**config.mk**
```make
export PLATFORM = ihp-sg13g2
export DESIGN_NAME = ddr3_axi_wr_packer
export DESIGN_NICKNAME = d
export VERILOG_FILES = /design/src/rtl/ddr3_axi_wr_packer.sv
export SDC_FILE = /design/constraint.sdc
export NUM_CORES = 1
export LEC_CHECK = 0
export ABC_CLOCK_PERIOD_IN_PS = 1700
export BUFFER_PORTS_ARGS = -buffer_cell sg13g2_buf_2
export CAP_MARGIN = 20
export CELL_PAD_IN_SITES_DETAIL_PLACEMENT = 0
export CELL_PAD_IN_SITES_GLOBAL_PLACEMENT = 2
export CORE_ASPECT_RATIO = 1.1
export CORE_UTILIZATION = 38
export DETAILED_ROUTE_END_ITERATION = 8
export PLACE_DENSITY = 0.89
export SETUP_SLACK_MARGIN = 0.15
export SLEW_MARGIN = 40
export SYNTH_ARGS = -nofsm -noshare
export SYNTH_HDL_FRONTEND = slang
export SYNTH_SLANG_ARGS = --single-unit
```
**constraint.sdc**
```tcl
create_clock -name clock -period 1.7 [get_ports clock]
set_input_delay 0.085 -clock clock [delete_from_list [all_inputs] [get_ports clock]]
set_output_delay 0.085 -clock clock [all_outputs]
set_load 0.01 [all_outputs]
```
**src/rtl/ddr3_axi_wr_packer.sv**
```systemverilog
// AXI4 write burst to 128-bit DDR3 store packer.
// Optional macro AXI_WR_BURST_CHECK_EN enables burst/len/wlast checks and SLVERR.
module ddr3_axi_wr_packer #(
    parameter int WIDTH = 32,
    parameter int ADDRS = 27,
    parameter int IDS   = 4
) (
    input  logic             clock,
    input  logic             reset,
    input  logic             axi_awvalid_i,
    output logic             axi_awready_o,
    input  logic [ADDRS-1:0] axi_awaddr_i,
    input  logic [IDS-1:0]   axi_awid_i,
    input  logic [7:0]       axi_awlen_i,
    input  logic [1:0]       axi_awburst_i,
    input  logic             axi_wvalid_i,
    output logic             axi_wready_o,
    input  logic             axi_wlast_i,
    input  logic [WIDTH/8-1:0] axi_wstrb_i,
    input  logic [WIDTH-1:0] axi_wdata_i,
    output logic             axi_bvalid_o,
    input  logic             axi_bready_i,
    output logic [1:0]       axi_bresp_o,
    output logic [IDS-1:0]   axi_bid_o,
    output logic             mem_store_o,
    input  logic             mem_accept_i,
    output logic [ADDRS-1:0] mem_addr_o,
    output logic [IDS-1:0]   mem_reqid_o,
    output logic [15:0]      mem_mask_o,
    output logic [127:0]     mem_data_o
);

    localparam int BEATS = 128 / WIDTH;
    localparam int SW    = WIDTH / 8;

    typedef enum logic [1:0] {
        IDLE,
        DATA,
        STORE,
        RESP
    } state_t;

    state_t           state_q;
    state_t           state_d;
    logic [8:0]       count_q;
    logic [7:0]       len_q;
    logic [1:0]       burst_q;
    logic [IDS-1:0]   id_q;
    logic [ADDRS-1:0] addr_q;
    logic [15:0]      mask_q;
    logic [127:0]     data_q;
    logic             aw_fire;
    logic             w_fire;
    logic             last_beat;
    logic             beat_err;

    assign axi_awready_o = (state_q == IDLE) && !reset;
    assign axi_wready_o  = (state_q == DATA) && !reset;
    assign axi_bvalid_o  = (state_q == RESP) && !reset;
    assign mem_store_o   = (state_q == STORE) && !reset;

    assign aw_fire = axi_awvalid_i && axi_awready_o;
    assign w_fire  = axi_wvalid_i && axi_wready_o;

    assign axi_bid_o   = id_q;
    assign mem_reqid_o = id_q;
    assign mem_addr_o  = addr_q;
    assign mem_mask_o  = mask_q;
    assign mem_data_o  = data_q;

`ifdef AXI_WR_BURST_CHECK_EN
    logic [1:0] resp_q;
    logic       unused;

    assign last_beat   = axi_wlast_i;
    assign beat_err    = (burst_q != 2'b01)
                      || (len_q != 8'(BEATS - 1))
                      || (count_q != 9'(BEATS - 1));
    assign axi_bresp_o = resp_q;
    assign unused      = ^axi_awaddr_i[3:0];

    // SLVERR is latched on the closing beat of a malformed burst
    always_ff @(posedge clock) begin
        if (reset) begin
            resp_q <= 2'b00;
        end else if (aw_fire) begin
            resp_q <= 2'b00;
        end else if (w_fire && last_beat && beat_err) begin
            resp_q <= 2'b10;
        end
    end
`else
    logic unused;

    assign last_beat   = (count_q == 9'(BEATS - 1));
    assign beat_err    = 1'b0;
    assign axi_bresp_o = 2'b00;
    assign unused      = ^{len_q, burst_q, axi_wlast_i, axi_awaddr_i[3:0]};
`endif

    // FSM state register
    always_ff @(posedge clock) begin
        if (reset) begin
            state_q <= IDLE;
        end else begin
            state_q <= state_d;
        end
    end

    // FSM next-state: one burst in flight, store then respond
    always_comb begin
        state_d = state_q;
        unique case (state_q)
            IDLE: begin
                if (aw_fire) begin
                    state_d = DATA;
                end
            end
            DATA: begin
                if (w_fire && last_beat) begin
                    state_d = beat_err ? RESP : STORE;
                end
            end
            STORE: begin
                if (mem_accept_i) begin
                    state_d = RESP;
                end
            end
            RESP: begin
                if (axi_bready_i) begin
                    state_d = IDLE;
                end
            end
            default: state_d = IDLE;
        endcase
    end

    // Request capture and beat packing into the 128-bit store image
    always_ff @(posedge clock) begin
        if (reset) begin
            count_q <= '0;
            len_q   <= '0;
            burst_q <= '0;
            id_q    <= '0;
            addr_q  <= '0;
            mask_q  <= '0;
            data_q  <= '0;
        end else if (aw_fire) begin
            count_q <= '0;
            len_q   <= axi_awlen_i;
            burst_q <= axi_awburst_i;
            id_q    <= axi_awid_i;
            addr_q  <= {axi_awaddr_i[ADDRS-1:4], 4'h0};
            mask_q  <= '0;
            data_q  <= '0;
        end else if (w_fire) begin
            if (count_q != 9'd511) begin
                count_q <= count_q + 9'd1;
            end
            for (int b = 0; b < BEATS; b++) begin
                if (count_q == 9'(b)) begin
                    data_q[b*WIDTH +: WIDTH] <= axi_wdata_i;
                    mask_q[b*SW +: SW]       <= axi_wstrb_i;
                end
            end
        end
    end

endmodule
```
# Word level (Yosys, flattened, before mapping)
# Cells that the tools add are included.
[classes] n_addsub=1 n_eq_ne=11 muxes=5 n_reduce_logical=17
[op_table] op="9-bit by 2-bit equality test with 1-bit output, second input constant" count=2
[op_table] op="2-bit AND reduction" count=5
[op_table] op="9-bit by 1-bit adder with 9-bit output, second input constant" count=1
[op_table] op="9-bit by 1-bit equality test with 1-bit output, second input constant" count=1
[op_table] op="9-bit logical NOT" count=1
[op_table] op="9-bit inequality test, second input constant" count=1
[op_table] op="2-bit two-way mux" count=4
[op_table] op="2-bit case mux with 4 select lines" count=1
[op_table] op="1-bit logical AND" count=7
[op_table] op="2-bit inequality test, second input constant" count=3
[op_table] op="2-bit equality test, second input constant" count=2
[op_table] op="4-bit AND reduction" count=1
[op_table] op="2-bit by 1-bit equality test with 1-bit output, second input constant" count=1
[op_table] op="2-bit logical NOT" count=1
[op_table] op="2-bit by 1-bit inequality test with 1-bit output, second input constant" count=1
[op_table] op="2-bit OR reduction" count=1
[op_table] op="1-bit logical NOT" count=1
[totals] regBits=182 in_bits=84 output_inout_bits=185 wordCells=46

# Depth between registers and ports, before layout
# Gate-level depths: netlist (run 1).
[logic_depth] ltp_word=6 ltp_mapped=7 mapped_depth_nobuf=4

# Least setup slack after synthesis (run 1)
# OpenSTA, ideal clock, no wires.
[synth_timing] path_kind="register to register" from="register count_q[5]" to="register data_q[65], in the netlist mem_data_o[65]" setup_time_ns=0.118 arrival_time_ns=1.004 t_required_ns=1.582 setup_slack_ns=0.579 stages_incl_launch_ff=8 path_buffers=3 synth_period_minus_slack_ns=1.121 cell_sequence="dfrbpq_1 > buf_8 > nor4_2 > and2_1 > nand4_1 > buf_4 > buf_16 > mux2_1"
[synth_between] elab_chain_len=2
[synth_rtl] item="from (decl)" line="45" source="logic [8:0] count_q;"
[synth_rtl] item="from (signal assigned)" line="158" source="count_q <= count_q + 9'd1;"
[synth_rtl] item="9-bit by 2-bit equality test with 1-bit output" line="161" source="if (count_q == 9'(b)) begin"
[synth_rtl] item="2-bit AND reduction (no source line)"
[synth_rtl] item="to (signal, indexed assignment)" line="162" source="data_q[b*WIDTH +: WIDTH] <= axi_wdata_i;"
[synth_rtl] item="to (decl)" line="51" source="logic [127:0] data_q;"
# No other way between the ends.
# A chain may end at the register's enable or synchronous reset.

# Final worst setup path (run 1)
[layout_timing] from="register count_q[5]" to="register mask_q[15], in the netlist mem_mask_o[15]"
[layout_between] elab_chain_len=2
[layout_rtl] item="9-bit by 2-bit equality test with 1-bit output" line="161"
[layout_rtl] item="2-bit AND reduction (no source line)"
[layout_rtl] item="to (signal, indexed assignment)" line="163" source="mask_q[b*SW +: SW] <= axi_wstrb_i;"
[layout_rtl] item="to (decl)" line="50" source="logic [15:0] mask_q;"
# No other way between the ends.

==> flow_metrics.py, run 1 <==
metrics = {
    "run_status": {
        "outcome": "finished, violations left",
        "violations": "max-fanout violations",
    },
    "sta": {
        "setup_violations": 0,
        "skew_ps": 29.5,
        "worst_pin_slew_ps": 333,
        "post-route-min-period_ps": 1430,
        "max_slew_margin": 0.867,
        "drv_slew": 0,
        "clock.fmax_ghz": 0.699,
        "timing.final.crit_share": 0.841,
        "hold_viol": 0,
        "whs_ps": 234,
        "finalSetupTns_ps": 0,
        "drv_fanout": 1,
        "rsz0062_at_grt": "no",
    },
    "critical_path": {
        "r2r_slack_ps": 270,
        "critPathRequiredTime_ps": 1950,
        "crit_path_start_kind": "flip-flop",
        "crit_path_end_kind": "flip-flop",
        "worst-path-max-fanout": 8,
        "arrival_ps": 1680,
        "critPathKind": "flip-flop to flip-flop",
    },
    "global_route": {
        "grt_max_degree": 17,
        "grt.busiest_layer": "Metal2",
        "grt_first_pass_wirelength_mm": 53.2,
        "metal3_usage": 0.144,
        "grt_use_total": 0.0829,
        "metal2_usage": 0.191,
        "grtUsagemetal4": 0,
        "grt_antenna_before_repair": 0,
        "grt_pass1_vias": 7482,
        "grt_overflow": 0,
    },
    "floorplan": {
        "die_area_um2": 56200,
        "core_um2": 39900,
        "start_util": 0.389,
        "nWellTaps": 0,
        "die_w_um": 228,
        "io_pins": 269,
        "rows": 55,
        "die-height_um": 247,
    },
    "logic_synthesis": {
        "synth.top_cell.area_share": 0.574,
        "ys_ff_latch": 182,
        "syn_area_um2": 15500,
        "yosys_warnings": 1,
        "ys.flop_type": "dfrbpq_1",
        "synth_largest_area_cell": "dfrbpq_1",
        "ys_top_cells_by_area": "dfrbpq_1, mux2_1, and2_1, o21ai_1, a21oi_1",
        "synthCells": 773,
        "syn_avg_cell_area_um2": 20.1,
        "ys_types": 30,
        "seq_area_frac_synth": 0.574,
    },
    "detailed_routing": {
        "dr_wl_metal4_um": 409,
        "wl_per_cell_um": 26.3,
        "drt-metal2-wl_mm": 18.4,
        "drt_iter0_drc": 257,
        "dr.pass1.iters": 4,
        "ant_nets": 0,
        "drc": 0,
        "routed_wl_mm": 35.8,
        "dr_wl_metal3_mm": 17.0,
        "via_per_inst": 5.00,
        "vias": 6809,
    },
    "power": {
        "leakage_nw": 1290,
        "total_power_mw": 10.6,
        "power_density_nw_per_um2": 489,
        "ir_worst_vdd_uv": 10500,
    },
    "place": {
        "dp_hpwl_mm": 27.8,
        "gp_congestion": 0.571,
        "dp_cells": 1232,
        "placed_area_um2": 19000,
        "port-buffer-count": 247,
    },
    "clock_network": {
        "clock_path_buffers": 3,
        "clock-root-buffer": "buf_8",
        "cts_tree": "done",
        "clk_pin_slew_worst_paths_ps": 30,
        "h-tree-depth": 5,
        "clock-sinks": 182,
        "clk_latency_ps": 390,
        "numCtsBuffers": 49,
    },
    "flow_run": {
        "cap_violations": 0,
    },
    "layout": {
        "final.fill_count": 2189,
        "areaGrowthSynthToFinish_pct": 39.8,
        "design_area_um2": 21700,
        "num_antenna_cells": 0,
        "layout.cells.non_filler": 1361,
        "drive_gt1_frac": 0.236,
        "nets": 1437,
    },
    "worst_hold_path": {
        "hold_path.class": "input port to flip-flop",
    },
}
repair_timing:
action / in CTS / in global routing
setup buffers: 0 / 0
setup endpoints to repair: 0 / 40
hold endpoints to repair: 105 / 5
gates resized for setup: 0 / 8
hold buffers: 65 / 5
where the power goes:
| part | switching [mW] | total, mW | internal (mW) |
|---|---|---|---|
| sequential | 0.0238 | 5.90 | 5.87 |
| combinational | 0.257 | 0.511 | 0.254 |
| clock | 1.39 | 4.20 | 2.81 |
routing by layer:
layer | vias to the layer above | part of all wire
Metal1 | 3732 | -
Metal3 | 64 | 0.48
Metal5 | - | 0.00020
Metal4 | 2 | 0.011
Metal2 | 3011 | 0.51
placed cells by master (no fill, tap or decap), types with 2 or more instances in the layout:
cell type / synthesis / layout
nor4_2: 3 / 3
nor3_1: 8 / 8
o21ai_1: 67 / 67
dlygate4sd3_1: 0 / 70
nor2_1: 8 / 8
a21o_1: 2 / 2
nand2b_1: 29 / 29
buf_8: 11 / 34
buf_1: 29 / 85
inv_1: 5 / 15
nor2b_1: 3 / 3
a21oi_1: 42 / 42
and4_1: 4 / 3
mux2_1: 110 / 110
tielo: 1 / 6
dfrbpq_1: 182 / 182
and2_1: 147 / 146
nand3_1: 38 / 38
tiehi: 1 / 182
buf_2: 28 / 259
nand2_1: 34 / 34
buf_16: 3 / 16
nand4_1: 5 / 5
buf_4: 5 / 4
critical path, stage by stage, from the launching register on:
cell      delay [ps]
dfrbpq_1         240
nor4_2           190
and2_1           170
buf_1            210
buf_1            140
buf_1            180
nand3_1          120
a21oi_1           70
cell families (layout without fill, tap and decap cells):
group	after synthesis	after routing	synth area share
other cells	2	188	0.000935
mux	110	110	0.129
buf+inv	81	483	0.0618
flops	182	182	0.574
compound gates	113	113	0.0670
simple gates	285	285	0.167
through the flow:
stage,setup slack (ps),util
floorplan,579,-
finish,270,0.544
global route,154,0.544
detailed placement,266,0.475
CTS,257,0.541
global placement,274,0.475
cell usage after synthesis, drive strengths merged (2+ instances only):
| library cell | n |
|---|---|
| dfrbpq | 182 |
| mux2 | 110 |
| a21o | 2 |
| and2 | 147 |
| nor2 | 8 |
| buf | 76 |
| o21ai | 67 |
| nor4 | 3 |
| nor2b | 3 |
| a21oi | 42 |
| nand4 | 5 |
| nor3 | 8 |
| and4 | 4 |
| nand2b | 30 |
| inv | 5 |
| or4 | 2 |
| nand3 | 38 |
| nand2 | 35 |
flip-flops by register name, indices dropped and copies added, names as in the netlist:
name	count
axi_bid_o	4
count_q	9
mem_addr_o	23
mem_data_o	128
mem_mask_o	16
state_q	2
final timing paths:
path / from / to / cells past startpoint
worst min register to register: mem_addr_o[5] / mem_addr_o[5] / 2
worst max register to register: count_q[5] / mem_mask_o[15] / 7
worst max-delay path: count_q[5] / mem_mask_o[15] / 7
worst min-delay path: axi_awaddr_i[16] / mem_addr_o[16] / 4
final cells by class:
type                       instances  area (um2)  share of cell area
sequential                       182        8920               0.411
inverter                           5        27.2             0.00125
multi-input combinational        508        5640               0.260
timing repair buffer             419        4190               0.193
tie                              188        1360              0.0629
clock inverter                    10        54.4             0.00251
clock buffer                      49        1500              0.0693
Power figures use the tool's default switching activity.
==> run 2, diff against run 1 <==
--- a/config.mk
+++ b/config.mk
@@ -5,15 +5,15 @@
 export SDC_FILE = /design/constraint.sdc
 export NUM_CORES = 1
 export LEC_CHECK = 0
-export ABC_CLOCK_PERIOD_IN_PS = 1700
+export ABC_CLOCK_PERIOD_IN_PS = 1350
 export BUFFER_PORTS_ARGS = -buffer_cell sg13g2_buf_2
 export CAP_MARGIN = 20
 export CELL_PAD_IN_SITES_DETAIL_PLACEMENT = 0
 export CELL_PAD_IN_SITES_GLOBAL_PLACEMENT = 2
 export CORE_ASPECT_RATIO = 1.1
-export CORE_UTILIZATION = 38
+export CORE_UTILIZATION = 35
 export DETAILED_ROUTE_END_ITERATION = 8
-export PLACE_DENSITY = 0.89
+export PLACE_DENSITY = 0.83
 export SETUP_SLACK_MARGIN = 0.15
 export SLEW_MARGIN = 40
 export SYNTH_ARGS = -nofsm -noshare
==> constraint.sdc (replaced) <==
create_clock -name clock -period 1.35 [get_ports clock]
set_input_delay 0.0675 -clock clock [delete_from_list [all_inputs] [get_ports clock]]
set_output_delay 0.0675 -clock clock [all_outputs]
set_load 0.01 [all_outputs]
==> run 2 against run 1 <==
Against the previous run:
- final cell count up 0.44%
- final area grew 2.8%
- register-to-register slack lost 95 ps
- critical path depth unchanged
- wire length up 2.4%
- clock power increased by 26%
- highest routed layer is now Metal4
- the flow still finishes with violations (max-fanout violations)
- total power increased by 27%
==> flow_metrics.py, run 2 (synthesis gave the netlist of run 1 again) <==
metrics = {
    "clock_network": {
        "numCtsBuffers": 49,
        "h-tree-depth": 5,
        "cts_tree": "done",
        "clock-root-buffer": "buf_8",
        "clock-sinks": 182,
        "clk_pin_slew_worst_paths_ps": 30,
        "clk_latency_ps": 370,
        "clock_path_buffers": 3,
    },
    "sta": {
        "timing.final.crit_share": 0.870,
        "max_slew_margin": 0.930,
        "finalSetupTns_ps": 0,
        "drv_slew": 0,
        "skew_ps": 7.90,
        "setup_violations": 0,
        "drv_fanout": 1,
        "timing.final.ws_setup_ps": 175,
        "worst_pin_slew_ps": 177,
        "clock.fmax_ghz": 0.851,
        "hold_viol": 0,
        "post-route-min-period_ps": 1180,
        "rsz0062_at_grt": "yes",
    },
    "critical_path": {
        "critPathKind": "flip-flop to flip-flop",
        "crit_path_end_kind": "flip-flop",
        "arrival_ps": 1430,
        "cp_num_buf_inv": 3,
        "critPathRequiredTime_ps": 1600,
        "worst_path_most_repeated_cell": "nor4_2",
        "crit_path_start_kind": "flip-flop",
        "critPathTopFamily": "simple AND/OR/NAND/NOR gates",
        "cp_slowest_cell": "dfrbpq_2",
        "path_cells": "nor4_2 -> nand2_2 -> nor4_2 -> buf_2 -> buf_8 -> buf_4 -> mux2_1",
        "worst-path-max-fanout": 5,
        "cp_slowest_stage_delay_ps": 180,
    },
    "floorplan": {
        "nWellTaps": 0,
        "start_util": 0.354,
        "die_w_um": 236,
        "io_pins": 269,
        "die-height_um": 256,
        "die_area_um2": 60300,
        "rows": 58,
        "core_um2": 43900,
    },
    "detailed_routing": {
        "dr.pass1.iters": 4,
        "drt-metal2-wl_mm": 19.1,
        "top_layer": "Metal4",
        "wl_per_cell_um": 26.8,
        "vias": 6899,
        "via_per_inst": 5.05,
        "routed_wl_mm": 36.7,
        "dr_wl_metal3_mm": 17.5,
        "dr_wl_metal4_um": 100,
        "ant_nets": 0,
        "drt_iter0_drc": 304,
        "drc": 0,
    },
    "global_route": {
        "grt_antenna_before_repair": 0,
        "grt_pass1_vias": 7686,
        "grt_first_pass_wirelength_mm": 55.5,
        "grt_overflow": 0,
        "grt_use_total": 0.0802,
        "grt_max_degree": 17,
    },
    "power": {
        "switching_share": 0.159,
        "power_density_nw_per_um2": 602,
        "ir_worst_vdd_uv": 9790,
        "power_frac_clock": 0.396,
        "leakage_nw": 1510,
        "p_switching_mw": 2.13,
        "combPwrFrac": 0.051,
        "intPower_mw": 11.3,
        "power_frac_seq": 0.553,
    },
    "layout": {
        "num_antenna_cells": 0,
        "largest_reg_flops": 128,
        "nets": 1443,
        "drive_gt1_frac": 0.287,
        "final.fill_count": 2496,
        "layout_commonest_cell": "buf_2",
        "areaGrowthSynthToFinish_pct": 43.6,
        "mostFrequentLayoutCells": "buf_2, tiehi, dfrbpq_1, and2_1, mux2_1",
    },
    "place": {
        "port-buffer-count": 247,
        "place_ws_ps": 19.0,
        "dp_hpwl_mm": 28.4,
        "gp_congestion": 0.569,
    },
    "run_status": {
        "violations": "max-fanout violations",
        "outcome": "finished, violations left",
    },
    "flow_run": {
        "cap_violations": 0,
    },
    "worst_hold_path": {
        "hold_path.class": "input port to flip-flop",
    },
}
## run 2: timing repair
item,CTS,global route
gates resized for setup,27,65
hold buffers,67,0
pin swaps,5,8
hold endpoints to repair,145,0
endpoints found under the setup margin,136,160
setup buffers,7,5
## run 2: through the flow
stage	cells	hold WS, ps	power (mW)	instance area, um2	utilization
2_1_floorplan	959	163	7.78	16900	-
4_1_cts	1362	8.30	13.5	21900	0.499
3_3_place_gp	1229	228	8.02	19100	0.435
3_5_place_dp	1229	232	8.02	19100	0.435
5_1_grt	1367	35.5	13.8	22300	0.508
6_report	1367	46.2	13.4	22300	0.508
## run 2: power by group through the flow
stage                     logic, mW  clock network [mW]  registers, mW
final                         0.686                5.31           7.43
after global routing          0.755                5.65           7.43
after CTS                     0.659                5.40           7.43
after detailed placement      0.526                   0           7.49
after global placement        0.525                   0           7.49
after floorplan               0.287                   0           7.50
## run 2: worst register-to-register path, stage by stage (launching register included)
cell      delay, ps
dfrbpq_2        180
nor4_2          180
nand2_2         120
nor4_2          100
buf_2           130
buf_8            90
buf_4           110
mux2_1          160
## run 2: final timing paths
check                                     from             end  slack (ps)  cells after the start
worst max-delay path                count_q[5]   mem_data_o[1]         170                      7
worst min-delay path                     reset      state_q[1]          50                      3
worst max register to register      count_q[5]   mem_data_o[1]         170                      7
worst min register to register  mem_addr_o[26]  mem_addr_o[26]         300                      2
## run 2: area by class of cell
type	count	area [um2]	share of cell area
clock buffer	49	1500	0.0675
inverter	5	27.2	0.00122
multi-input combinational	508	5690	0.255
tie	188	1360	0.0612
timing repair buffer	425	4730	0.212
sequential	182	8930	0.400
clock inverter	10	54.4	0.00244
## run 2: layer usage
metal / up-vias / global-route usage
Metal1: 3748 / -
Metal2: 3125 / 0.187
Metal3: 26 / 0.137
Metal4: 0 / 0
Metal5: - / 0
